--- config.mk ---
export PLATFORM = ihp-sg13g2
export DESIGN_NAME = countdown_timer_flat
export DESIGN_NICKNAME = d
export VERILOG_FILES = /design/src/rtl/countdown_timer_if.sv /design/src/rtl/countdown_timer.sv /design/src/flat_wrapper.sv
export SDC_FILE = /design/constraint.sdc
export NUM_CORES = 1
export LEC_CHECK = 0
export CORE_UTILIZATION = 40
export CTS_CLUSTER_DIAMETER = 200
export DETAILED_ROUTE_END_ITERATION = 12
export DONT_BUFFER_PORTS = 1
export GPL_TIMING_DRIVEN = 0
export PLACE_DENSITY = 0.55
export REMOVE_ABC_BUFFERS = 1
export SLEW_MARGIN = 30
export SYNTH_ARGS = -nofsm -noshare
export SYNTH_HDL_FRONTEND = slang
export SYNTH_SLANG_ARGS = --single-unit
--- constraint.sdc ---
create_clock -name i_Clk -period 1.32 [get_ports i_Clk]
set_input_delay 0.264 -clock i_Clk [delete_from_list [all_inputs] [get_ports i_Clk]]
set_output_delay 0.264 -clock i_Clk [all_outputs]
set_load 0.02 [all_outputs]
--- src/rtl/countdown_timer_if.sv ---
// Control and display bundle for the BCD countdown timer.
// The master side drives load/preset/start/pause and observes the digits and flags.
// The slave side is the timer itself.
interface countdown_timer_if;
   logic       i_Load;
   logic [3:0] i_Preset0;
   logic [3:0] i_Preset1;
   logic [3:0] i_Preset2;
   logic       i_Start;
   logic       i_Pause;
   logic [3:0] o_Digit0;
   logic [3:0] o_Digit1;
   logic [3:0] o_Digit2;
   logic       o_Running;
   logic       o_Expired;
   logic       o_Done;

   modport master (
      output i_Load, i_Preset0, i_Preset1, i_Preset2, i_Start, i_Pause,
      input  o_Digit0, o_Digit1, o_Digit2, o_Running, o_Expired, o_Done
   );

   modport slave (
      input  i_Load, i_Preset0, i_Preset1, i_Preset2, i_Start, i_Pause,
      output o_Digit0, o_Digit1, o_Digit2, o_Running, o_Expired, o_Done
   );
endinterface

--- src/rtl/countdown_timer.sv ---
// Three-digit BCD countdown timer with prescaled tick, pause/resume and expiry.
// Digit 0 is least significant. All outputs come straight from registers.
module countdown_timer #(
   parameter int CLK_HZ  = 100000000,
   parameter int TICK_HZ = 20,
   parameter int CNT_W   = 23
) (
   input  logic               i_Clk,
   input  logic               i_Rst,
   countdown_timer_if.slave   bus
);

   localparam logic [CNT_W-1:0] LST_CLK = CNT_W'(CLK_HZ / TICK_HZ - 1);

   typedef enum logic [1:0] {
      ST_IDLE    = 2'd0,
      ST_RUN     = 2'd1,
      ST_PAUSE   = 2'd2,
      ST_EXPIRED = 2'd3
   } state_t;

   state_t           state_reg, state_next;
   logic [CNT_W-1:0] cnt_reg, cnt_next;
   logic [3:0]       digit_reg [3];
   logic [3:0]       digit_next [3];
   logic [3:0]       digit_dec [3];
   logic [3:0]       preset_raw [3];
   logic [3:0]       preset_clamped [3];
   logic [3:0]       borrow;
   logic             done_reg, done_next;
   logic             running_reg, expired_reg;
   logic             tick;
   logic             value_zero;
   logic             dec_zero;

   assign preset_raw[0] = bus.i_Preset0;
   assign preset_raw[1] = bus.i_Preset1;
   assign preset_raw[2] = bus.i_Preset2;

   // Per digit: clamp out-of-range presets to 9, and build the decremented
   // value with a borrow that ripples through digits sitting at 0.
   assign borrow[0] = 1'b1;
   genvar gi;
   generate
      for (gi = 0; gi < 3; gi++) begin : g_digit
         assign preset_clamped[gi] = (preset_raw[gi] > 4'd9) ? 4'd9 : preset_raw[gi];
         assign borrow[gi+1]       = borrow[gi] & (digit_reg[gi] == 4'd0);
         assign digit_dec[gi]      = !borrow[gi]              ? digit_reg[gi] :
                                     (digit_reg[gi] == 4'd0)  ? 4'd9 :
                                                                digit_reg[gi] - 4'd1;
      end
   endgenerate

   assign tick       = (state_reg == ST_RUN) && (cnt_reg == LST_CLK);
   assign value_zero = (digit_reg[0] == 4'd0) && (digit_reg[1] == 4'd0) && (digit_reg[2] == 4'd0);
   assign dec_zero   = (digit_dec[0] == 4'd0) && (digit_dec[1] == 4'd0) && (digit_dec[2] == 4'd0);

   // Next-state logic: load beats everything, then a tick's decrement,
   // then pause, then start/resume.
   always_comb begin
      state_next = state_reg;
      cnt_next   = cnt_reg;
      done_next  = 1'b0;
      for (int i = 0; i < 3; i++) begin
         digit_next[i] = digit_reg[i];
      end

      if (bus.i_Load) begin
         for (int i = 0; i < 3; i++) begin
            digit_next[i] = preset_clamped[i];
         end
         cnt_next   = '0;
         state_next = ST_IDLE;
      end else begin
         case (state_reg)
            ST_IDLE: begin
               cnt_next = '0;
               if (bus.i_Start) begin
                  if (value_zero) begin
                     state_next = ST_EXPIRED;
                     done_next  = 1'b1;
                  end else begin
                     state_next = ST_RUN;
                  end
               end
            end
            ST_RUN: begin
               if (tick) begin
                  cnt_next = '0;
                  for (int i = 0; i < 3; i++) begin
                     digit_next[i] = digit_dec[i];
                  end
                  // Reaching zero takes precedence over a simultaneous pause.
                  if (dec_zero) begin
                     state_next = ST_EXPIRED;
                     done_next  = 1'b1;
                  end else if (bus.i_Pause) begin
                     state_next = ST_PAUSE;
                  end
               end else begin
                  cnt_next = cnt_reg + CNT_W'(1);
                  if (bus.i_Pause) begin
                     state_next = ST_PAUSE;
                  end
               end
            end
            ST_PAUSE: begin
               // Prescaler keeps its value so the partial tick is not lost.
               if (bus.i_Start && !bus.i_Pause) begin
                  state_next = ST_RUN;
               end
            end
            default: begin
               state_next = ST_EXPIRED;
            end
         endcase
      end
   end

   // State, prescaler, digits and status flags.
   always_ff @(posedge i_Clk or negedge i_Rst) begin
      if (!i_Rst) begin
         state_reg   <= ST_IDLE;
         cnt_reg     <= '0;
         for (int i = 0; i < 3; i++) begin
            digit_reg[i] <= 4'd0;
         end
         done_reg    <= 1'b0;
         running_reg <= 1'b0;
         expired_reg <= 1'b0;
      end else begin
         state_reg   <= state_next;
         cnt_reg     <= cnt_next;
         for (int i = 0; i < 3; i++) begin
            digit_reg[i] <= digit_next[i];
         end
         done_reg    <= done_next;
         running_reg <= (state_next == ST_RUN);
         expired_reg <= (state_next == ST_EXPIRED);
      end
   end

   assign bus.o_Digit0  = digit_reg[0];
   assign bus.o_Digit1  = digit_reg[1];
   assign bus.o_Digit2  = digit_reg[2];
   assign bus.o_Running = running_reg;
   assign bus.o_Expired = expired_reg;
   assign bus.o_Done    = done_reg;

endmodule
--- src/flat_wrapper.sv ---
// flat-port wrapper written by rule: the top's interface ports become plain ports
module countdown_timer_flat 
#(
   parameter int CLK_HZ  = 100000000,
   parameter int TICK_HZ = 20,
   parameter int CNT_W   = 23
)
  (i_Clk, i_Rst, bus_i_Load, bus_i_Preset0, bus_i_Preset1, bus_i_Preset2, bus_i_Start, bus_i_Pause, bus_o_Digit0, bus_o_Digit1, bus_o_Digit2, bus_o_Running, bus_o_Expired, bus_o_Done);
  countdown_timer_if bus_i ();
  input  logic i_Clk;
  input  logic i_Rst;
  input wire logic [$bits(bus_i.i_Load)-1:0] bus_i_Load;
  input wire logic [$bits(bus_i.i_Preset0)-1:0] bus_i_Preset0;
  input wire logic [$bits(bus_i.i_Preset1)-1:0] bus_i_Preset1;
  input wire logic [$bits(bus_i.i_Preset2)-1:0] bus_i_Preset2;
  input wire logic [$bits(bus_i.i_Start)-1:0] bus_i_Start;
  input wire logic [$bits(bus_i.i_Pause)-1:0] bus_i_Pause;
  output wire logic [$bits(bus_i.o_Digit0)-1:0] bus_o_Digit0;
  output wire logic [$bits(bus_i.o_Digit1)-1:0] bus_o_Digit1;
  output wire logic [$bits(bus_i.o_Digit2)-1:0] bus_o_Digit2;
  output wire logic [$bits(bus_i.o_Running)-1:0] bus_o_Running;
  output wire logic [$bits(bus_i.o_Expired)-1:0] bus_o_Expired;
  output wire logic [$bits(bus_i.o_Done)-1:0] bus_o_Done;
  assign bus_i.i_Load = bus_i_Load;
  assign bus_i.i_Preset0 = bus_i_Preset0;
  assign bus_i.i_Preset1 = bus_i_Preset1;
  assign bus_i.i_Preset2 = bus_i_Preset2;
  assign bus_i.i_Start = bus_i_Start;
  assign bus_i.i_Pause = bus_i_Pause;
  assign bus_o_Digit0 = bus_i.o_Digit0;
  assign bus_o_Digit1 = bus_i.o_Digit1;
  assign bus_o_Digit2 = bus_i.o_Digit2;
  assign bus_o_Running = bus_i.o_Running;
  assign bus_o_Expired = bus_i.o_Expired;
  assign bus_o_Done = bus_i.o_Done;
  countdown_timer #(.CLK_HZ(CLK_HZ), .TICK_HZ(TICK_HZ), .CNT_W(CNT_W)) u_core (.i_Clk(i_Clk), .i_Rst(i_Rst), .bus(bus_i));
endmodule
==> flow_summary.yaml, run 1 <==
global_routing:
  gr-total-overflow: 0
  grt_pass1_wl_um: 14700
  grt_max_degree: 41
  grt_pass1_vias: 2320
  antenna_found_initial: 0
  grtUsageTotal_pct: 6.69
power_and_ir_drop:
  total_power_mw: 2.43
  power_density_nw_per_um2: 483
  p_leak_nw: 364
  p_comb_share_pct: 6.5
  internal_power_mw: 2.01
  switchingPower_uw: 420
  seqPwrFrac_pct: 71.9
  swShare_pct: 17.3
  ir_worst_vdd_v: 0.00566
  clkPwrFrac_pct: 21.6
clock_network:
  numCtsBuffers: 9
  cts-root-buf: "buf_4"
  cts_tree: "done"
  insertion_delay_ps: 230
  clk_pin_slew_ps: 50
  htreeDepth: 3
  cts_buffer_depth: 2
  clock-sinks: 40
  postCtsHoldBufs: 0
synthesis:
  synth.cell_area_um2: 4390
  synth_comb_area_leader: "simple AND/OR/NAND/NOR gates"
  netlist_top_cells_area: "dfrbpq_1 (45%), o21ai_1 (7.4%), nand4_1 (4.2%)"
  yosys.area_share.xor_xnor_pct: 0.661
  muxShareOfSynthArea_pct: 2.89
  synthFlopType: "dfrbpq_1"
  synthCells: 293
  ys_warn_count: 1
  synth-simple-area-share_pct: 33.8
  synth_top_area_share_pct: 44.6
  ys_ff_latch: 40
  yosysUniqueCellTypes: 28
  yosys.area.top_type: "dfrbpq_1"
  ys_top_cells_by_count: "dfrbpq_1 (40), o21ai_1 (36), nor2_1 (21), nand2_1 (20), nor3_1 (18)"
  synth.avg_cell_area_um2: 15.0
  synth_compound_area_share_pct: 14.6
  yosysSeqAreaShare_pct: 44.6
  yosysMostFrequentCell: "dfrbpq_1"
die:
  io_pins: 32
  tap_cells: 0
  die_h_um: 140
  die_w_um: 140
  std_cell_rows: 27
  die_area_um2: 19500
  core_area_um2: 10600
  start_util_pct: 41.3
sta:
  worst_pin_slew_ps: 265
  fmax_mhz: 713
  rsz0062_at_grt: "true"
  hold_viol: 0
  fanout_violations: 0
  final_min_period_over_clock_period_pct: 106
  setup_slack_ps: -82.3
  slew_viol_final: 0
  setup_viol: 17
  finClkSkew_ps: 7.23
  period_needed_ps: 1400
  hold_slack_ps: 94.7
  setup_tns_ps: -522
  max_slew_margin_pct: 89.4
critical_path:
  crit_type: "reg2reg"
  critical_path.max_stage_delay_ps: 290
  cp.required_ps: 1430
  crit_arrival_ps: 1510
  cp-end-kind: "register"
  cpMostUsedCell: "o21ai_1"
  cp_max_fo: 8
  critical_path.slowest_cell: "or4_1"
  path_cells: "nand4_1, or4_1, buf_8, o21ai_1, buf_4, o21ai_1, mux2_1"
  critPathLaunchType: "register"
layout:
  fin_cells: 339
  finalNetCount: 358
  drive_gt1_share_pct: 16.5
  n_antenna_cell: 0
  area_delta_synth_final_pct: 14.4
  final_util_pct: 47.3
  largest_reg_flops: 23
place:
  post-place-cells: 294
  port-buffer-count: 0
  place.gp.congestion: 0.470
  dp_hpwl_um: 6250
routing:
  drt_wl_total_um: 9240
  wl_metal2_um: 4820
  routed-wl-metal4_um: 318
  dr_wl_metal3_um: 4110
  drc: 0
  dr.pass1.iters: 4
  postRouteAntennaNets: 0
  wl_per_cell_um: 27.3
  vias: 2314
  drtIter0Drc: 135
  viasPerCell: 6.83
min_path:
  hp-class: "in2reg"
flow_run:
  max_cap_violations: 0
run_status:
  status: "finished, violations left"
  violations: "negative setup slack"
==> cell type report <==
cell class | instances | area, µm²
clock buffer | 9 | 131
fill | 660 | 5610
inverter | 11 | 59.9
multi-input combinational | 230 | 2430
timing repair buffer | 49 | 417
sequential | 40 | 1980
==> worst max-delay path: cells and delay by family (launching register included) <==
family	cells	cell delay, ps
AND/OR/NAND/NOR	2	470
multiplexers	1	130
AO/OA/AOI/OAI	2	210
buffers and inverters	2	270
flip-flops	1	190
==> stage by stage <==
stage	instance area [µm²]	setup slack, ps
2_1_floorplan	4300	-291
3_3_place_gp	4300	-719
3_5_place_dp	4390	-539
4_1_cts	4840	-20.2
5_1_grt	5020	-168
6_report	5020	-82.3
==> routing by layer <==
metal | track usage (%) | vias up | part of all wire [%]
Metal5 | 0 | - | 0
Metal4 | 0.168 | 0 | 3.4
Metal2 | 17.1 | 1051 | 52
Metal1 | - | 1193 | -
Metal3 | 10.4 | 70 | 44
==> power by group through the flow <==
| stage | logic (mW) | clock network [mW] | registers (mW) |
|---|---|---|---|
| 6_report | 0.157 | 0.524 | 1.75 |
| 5_1_grt | 0.178 | 0.584 | 1.75 |
| 4_1_cts | 0.151 | 0.535 | 1.74 |
| 3_5_place_dp | 0.139 | 0 | 1.76 |
| 3_3_place_gp | 0.129 | 0 | 1.76 |
| 2_1_floorplan | 0.105 | 0 | 1.75 |
==> cell usage in the layout (no fill, tap or decap), types with 12 or more instances in the layout <==
cell type | netlist | final
a21oi_1 | 13 | 13
buf_1 | 10 | 35
buf_4 | 0 | 13
dfrbpq_1 | 40 | 27
dfrbpq_2 | 0 | 13
nand2_1 | 20 | 20
nand3_1 | 16 | 16
nand4_1 | 17 | 17
nor2_1 | 21 | 20
nor2b_1 | 12 | 12
nor3_1 | 18 | 13
o21ai_1 | 36 | 36
==> final timing paths <==
| kind | cells after the start | slack, ps | startpoint | end |
|---|---|---|---|---|
| worst max register to register | 7 | -80 | u_core.cnt_reg[19] | u_core.cnt_reg[14] |
| max in group asynchronous | 0 | 1150 | i_Rst | u_core.bus.o_Done |
| worst max-delay path | 7 | -80 | u_core.cnt_reg[19] | u_core.cnt_reg[14] |
| worst min-delay path | 1 | 90 | bus_i_Load | u_core.bus.o_Done |
| worst min register to register | 1 | 310 | u_core.cnt_reg[5] | u_core.cnt_reg[5] |
| min in group asynchronous | 0 | 140 | i_Rst | u_core.cnt_reg[16] |
==> cells by family after synthesis <==
group	after synthesis
buffers and inverters	23
AOI/OAI and AO/OA	65
xor gates and xnor gates	2
and+or+nand+nor	156
muxes	7
DFF	40
==> timing repair <==
action / CTS / global route
setup buffers: 23 / 13
gates resized for setup: 29 / 21
setup endpoints to repair: 29 / 32
pin swaps: 13 / 14
Note: power is estimated with default switching activity, not from simulation.
==> run 2, diff against run 1 <==
--- a/config.mk
+++ b/config.mk
@@ -6,9 +6,11 @@
 export NUM_CORES = 1
 export LEC_CHECK = 0
 export CORE_UTILIZATION = 40
+export CTS_BUF_LIST = sg13g2_buf_2
 export CTS_CLUSTER_DIAMETER = 200
 export DETAILED_ROUTE_END_ITERATION = 12
 export DONT_BUFFER_PORTS = 1
+export GPL_ROUTABILITY_DRIVEN = 0
 export GPL_TIMING_DRIVEN = 0
 export PLACE_DENSITY = 0.55
 export REMOVE_ABC_BUFFERS = 1
==> run 2 against run 1 <==
Net effect: via count increased by 0.17%; count of clock-buffer cells in the layout unchanged; power decreased by 5.2%; setup slack got worse by 14 ps; critical endpoint unchanged; clock power decreased by 23%; cell count decreased by 1.5%; register-to-register slack about the same; largest cell class unchanged; sequential share of layout area increased by 0.37 points; first-iteration DRC count decreased by 19%; the flow still finishes with violations (negative setup slack); clock skew increased by 5.8 ps; combinational power about the same.
==> flow_summary.yaml, run 2 (synthesized netlist as in run 1, its figures left out) <==
critical_path:
  cp-end-kind: "register"
  r2r.worst_path.cells: 8
  reg2reg_to: "u_core.cnt_reg[14]"
  crit_arrival_ps: 1560
  critical_path.max_stage_delay_ps: 240
  crit_type: "reg2reg"
  critPathLaunchType: "register"
  path_cells: "nand4_1, buf_1, or4_1, buf_8, o21ai_1, buf_4, o21ai_1, mux2_1"
  cp-endpoint: "u_core.cnt_reg[14]"
  critPathLaunch: "u_core.cnt_reg[0]"
  path_buf_inv: 3
  cpMostUsedCell: "o21ai_1"
  critical_path.slowest_cell: "or4_1"
  path_depth: 8
  cp.required_ps: 1460
  critPathTopFamily: "simple AND/OR/NAND/NOR gates"
  rr_startpoint: "u_core.cnt_reg[0]"
  r2r_slack_ps: -100
  cp_max_fo: 8
die:
  io_pins: 32
  core_area_um2: 10600
  die_h_um: 140
  die_area_um2: 19500
  tap_cells: 0
  die_w_um: 140
  start_util_pct: 41.3
  std_cell_rows: 27
global_routing:
  gr-total-overflow: 0
  grt_pass1_vias: 2322
  grtUsageTotal_pct: 6.64
  grt_pass1_wl_um: 14700
  antenna_found_initial: 0
  grt_max_degree: 41
sta:
  max_slew_margin_pct: 87.8
  fanout_violations: 0
  setup_slack_ps: -96.6
  rsz0062_at_grt: "true"
  finClkSkew_ps: 13.0
  hold_viol: 0
  slew_viol_final: 0
  period_needed_ps: 1420
  final_min_period_over_clock_period_pct: 107
  setup_viol: 16
  worst_pin_slew_ps: 306
  fmax_mhz: 706
power_and_ir_drop:
  power_density_nw_per_um2: 463
  seqPwrFrac_pct: 75.5
  p_leak_nw: 368
  switchingPower_uw: 419
  swShare_pct: 18.2
  clkPwrFrac_pct: 17.6
  ir_worst_vdd_v: 0.00344
  p_comb_share_pct: 6.9
  total_power_mw: 2.30
  internal_power_mw: 1.88
routing:
  drt_wl_total_um: 9210
  drc: 0
  viasPerCell: 6.94
  drtIter0Drc: 110
  dr_wl_metal3_um: 4110
  top_layer_used: "Metal4"
  wl_per_cell_um: 27.6
  wl_metal2_um: 4790
  routed-wl-metal4_um: 318
  postRouteAntennaNets: 0
  vias: 2318
  dr.pass1.iters: 4
clock_network:
  insertion_delay_ps: 260
  clock-sinks: 40
  htreeDepth: 3
  cts-root-buf: "buf_2"
  postCtsHoldBufs: 0
  numCtsBuffers: 9
  cts_buffer_depth: 2
  cts_tree: "done"
  clk_pin_slew_ps: 60
place:
  post-place-cells: 294
  port-buffer-count: 0
  dp_hpwl_um: 6250
  dp_worst_setup_slack_ps: -539
layout:
  fin_cells: 334
  area_delta_synth_final_pct: 13.1
  finalNetCount: 353
  mostFrequentLayoutCells: "o21ai_1 (36), buf_1 (30), dfrbpq_1 (29)"
  fill_cells: 659
  drive_gt1_share_pct: 16.8
  layout_commonest_cell: "o21ai_1"
  largest_reg_flops: 23
  n_antenna_cell: 0
flow_run:
  max_cap_violations: 0
run_status:
  status: "finished, violations left"
  violations: "negative setup slack"
min_path:
  hp-class: "in2reg"
==> run 2: changes by cell type in the layout (fill, tap and decap cells not counted), moves of 2 or more <==
cell and delta:
buf_1 -5, nor4_1 +2, buf_2 +6, dfrbpq_2 -2, nor2_1 -2, dfrbpq_1 +2, nor4_2 -2, buf_8 +2
nor2_2 +2, buf_4 -8
==> run 2: metal layers <==
metal   up-vias  track usage, %
Metal1     1182               -
Metal2     1073            16.9
Metal3       63            10.4
Metal4        0          0.0958
Metal5        -               0
==> run 2: how the worst min path moves through the flow <==
| stage | from | to | slack (ps) | cells after the start |
|---|---|---|---|---|
| floorplan | u_core.cnt_reg[7] | u_core.cnt_reg[7] | 290 | 1 |
| global placement | u_core.cnt_reg[2] | u_core.cnt_reg[2] | 320 | 1 |
| detailed placement | u_core.cnt_reg[15] | u_core.cnt_reg[15] | 320 | 1 |
| CTS | bus_i_Preset0[3] | u_core.bus.o_Digit0[2] | 70 | 1 |
| global route | bus_i_Load | u_core.state_reg[1] | 50 | 1 |
| finish | bus_i_Load | u_core.bus.o_Done | 70 | 1 |
==> run 2: per-stage QoR <==
stage	hold WS, ps	TNS [ps]	util (%)	cell area, µm²
after CTS	73.3	-255	44.9	4770
final	68.0	-617	46.7	4970
after global placement	320	-12390	40.5	4300
after floorplan	294	-3020	-	4300
after global routing	49.3	-2410	46.7	4970
after detailed placement	319	-10280	41.3	4390
==> run 2: final cells by class <==
| cell class | instances | area (µm²) | share of cell area [%] |
|---|---|---|---|
| repair buffers | 44 | 415 | 8.36 |
| inverters | 11 | 59.9 | 1.21 |
| multi-input cells | 230 | 2430 | 48.9 |
| flip-flops and latches | 40 | 1980 | 39.8 |
| clock buffers | 9 | 81.6 | 1.64 |
==> run 2: what timing repair did <==
item | CTS | global route
setup endpoints to repair | 29 | 32
cloned | 0 | 0
setup buffers | 22 | 10
pin swaps | 18 | 27
resized for setup | 26 | 27
==> run 2: power by group through the flow <==
| stage | logic (mW) | clock network [mW] | registers, mW |
|---|---|---|---|
| 2_1_floorplan | 0.105 | 0 | 1.75 |
| 3_3_place_gp | 0.129 | 0 | 1.76 |
| 3_5_place_dp | 0.139 | 0 | 1.76 |
| 4_1_cts | 0.151 | 0.409 | 1.73 |
| 5_1_grt | 0.179 | 0.455 | 1.74 |
| 6_report | 0.158 | 0.405 | 1.74 |
==> run 2: worst reg2reg max path, stage by stage, from the launching register on <==
cell and delay [ps]:
dfrbpq_2 200, nand4_1 150, buf_1 110, or4_1 240, buf_8 110, o21ai_1 140
buf_4 160, o21ai_1 70, mux2_1 130
==> run 3, diff against run 2 <==
==> constraint.sdc (replaced) <==
create_clock -name i_Clk -period 1.2 [get_ports i_Clk]
set_input_delay 0.24 -clock i_Clk [delete_from_list [all_inputs] [get_ports i_Clk]]
set_output_delay 0.24 -clock i_Clk [all_outputs]
set_load 0.02 [all_outputs]
==> run 3 against run 2 <==
Net effect: the flow still finishes with violations (negative setup slack); maximum frequency increased by 4.6%; clock skew about the same; first-iteration DRC count grew 35%; register-to-register slack worse by 60 ps; routed wire length grew 2.3%; via count grew 3.7%; die area is the same; cell area grew 3.9%; non-clock buffer count is 17 higher; sequential power up 9.8%; clock power is 9.1% higher; global-route usage rose by 0.28 points; highest routed layer is now Metal5.
==> flow_summary.yaml, run 3 (synthesized netlist as in run 1, its figures left out) <==
run_status:
  status: "finished, violations left"
  violations: "negative setup slack"
sta:
  period_needed_ps: 1350
  hold_viol: 0
  fmax_mhz: 739
  max_slew_margin_pct: 90.4
  fanout_violations: 0
  setup_slack_ps: -154
  final_min_period_over_clock_period_pct: 113
  hold_slack_ps: 51.5
  setup_viol: 26
  finClkSkew_ps: 13.1
  rsz0062_at_grt: "true"
  worst_pin_slew_ps: 241
  slew_viol_final: 0
clock_network:
  insertion_delay_ps: 250
  numCtsBuffers: 9
  htreeDepth: 3
  cts-root-buf: "buf_2"
  cts_tree: "done"
  clock-sinks: 40
  cts_buffer_depth: 2
  postCtsHoldBufs: 0
  clk_pin_slew_ps: 60
layout:
  finalNetCount: 370
  drive_gt1_share_pct: 21.1
  n_antenna_cell: 0
  layout_commonest_cell: "buf_1"
  final_util_pct: 48.6
  mostFrequentLayoutCells: "buf_1 (42), o21ai_1 (36), dfrbpq_2 (22)"
  fill_cells: 641
  largest_reg_flops: 23
  area_delta_synth_final_pct: 17.6
power_and_ir_drop:
  p_leak_nw: 359
  ir_worst_vdd_v: 0.00807
  power_density_nw_per_um2: 490
  total_power_mw: 2.53
flow_run:
  max_cap_violations: 0
place:
  port-buffer-count: 0
  dp_hpwl_um: 6250
critical_path:
  critPathTopFamily: "simple AND/OR/NAND/NOR gates"
  path_depth: 9
  critical_path.max_stage_delay_ps: 230
  critPathLaunch: "u_core.cnt_reg[0]"
  critPathLaunchType: "register"
  cp-end-kind: "register"
  r2r_slack_ps: -150
  cp.required_ps: 1320
  r2r.worst_path.cells: 9
  crit_arrival_ps: 1480
  rr_startpoint: "u_core.cnt_reg[0]"
  crit_type: "reg2reg"
  cp-endpoint: "u_core.bus.o_Digit0[0]"
  path_buf_inv: 4
  path_cells: "nand4_1, buf_1, or4_1, buf_8, buf_1, buf_8, nor2_2, xnor2_1, a22oi_1"
  reg2reg_to: "u_core.bus.o_Digit0[0]"
  critical_path.slowest_cell: "or4_1"
  cp_max_fo: 7
global_routing:
  grt_pass1_vias: 2421
  grt_pass1_wl_um: 15400
  grtUsageTotal_pct: 6.92
  antenna_found_initial: 0
  grt_max_degree: 41
  gr-total-overflow: 0
routing:
  postRouteAntennaNets: 0
  wl_per_cell_um: 26.9
  vias: 2404
  viasPerCell: 6.85
  drc: 0
  drt_wl_total_um: 9430
  dr.pass1.iters: 4
  drtIter0Drc: 148
die:
  die_h_um: 140
  core_area_um2: 10600
  io_pins: 32
  die_w_um: 140
  die_area_um2: 19500
  std_cell_rows: 27
  start_util_pct: 41.3
  tap_cells: 0
min_path:
  hp-class: "in2reg"
[run 3: changes by cell type in the layout (fill, tap and decap cells not counted), sizes merged]
cell  change
buf      +17
[run 3: repair_timing]
item                                   4_1_cts  5_1_grt
endpoints found under the hold margin        0        0
pin swaps                                   33       15
setup buffers                               42        9
setup endpoints to repair                   32       34
gates resized for setup                     58       16
[run 3: worst min path at each step]
| stage | startpoint | to | slack (ps) | cells after the start |
|---|---|---|---|---|
| final | bus_i_Load | u_core.bus.o_Done | 50 | 1 |
| after global routing | bus_i_Load | u_core.state_reg[1] | 30 | 1 |
| after CTS | bus_i_Preset0[3] | u_core.bus.o_Digit0[2] | 50 | 1 |
| after detailed placement | bus_i_Load | u_core.bus.o_Done | 320 | 1 |
| after global placement | bus_i_Load | u_core.bus.o_Done | 320 | 1 |
| after floorplan | bus_i_Load | u_core.bus.o_Done | 290 | 1 |
[run 3: cell type report]
| class | instances | area (µm²) | share of cell area, % |
|---|---|---|---|
| multi-input combinational | 230 | 2450 | 47.5 |
| clock buffer | 9 | 81.6 | 1.58 |
| inverter | 11 | 59.9 | 1.16 |
| sequential | 40 | 2000 | 38.7 |
| timing repair buffer | 61 | 572 | 11.1 |
[run 3: layer usage]
metal | vias to the layer above | GRT usage [%] | routed length (µm)
Metal4 | 2 | 0 | 412
Metal2 | 1114 | 17.8 | 4840
Metal5 | - | 0 | 16
Metal1 | 1215 | - | -
Metal3 | 73 | 10.8 | 4160
[run 3: stage by stage]
stage	instance area (µm²)	TNS [ps]	setup WS, ps	cells
2_1_floorplan	4300	-6010	-411	281
3_3_place_gp	4300	-16700	-839	281
3_5_place_dp	4390	-13880	-659	294
4_1_cts	5040	-2800	-157	344
5_1_grt	5160	-5480	-246	351
6_report	5160	-2610	-154	351
[run 3: power by group]
part	switching [mW]	internal, mW
sequential	0.0675	1.85
clock	0.294	0.148
combinational	0.0955	0.0804
total	0.457	2.07
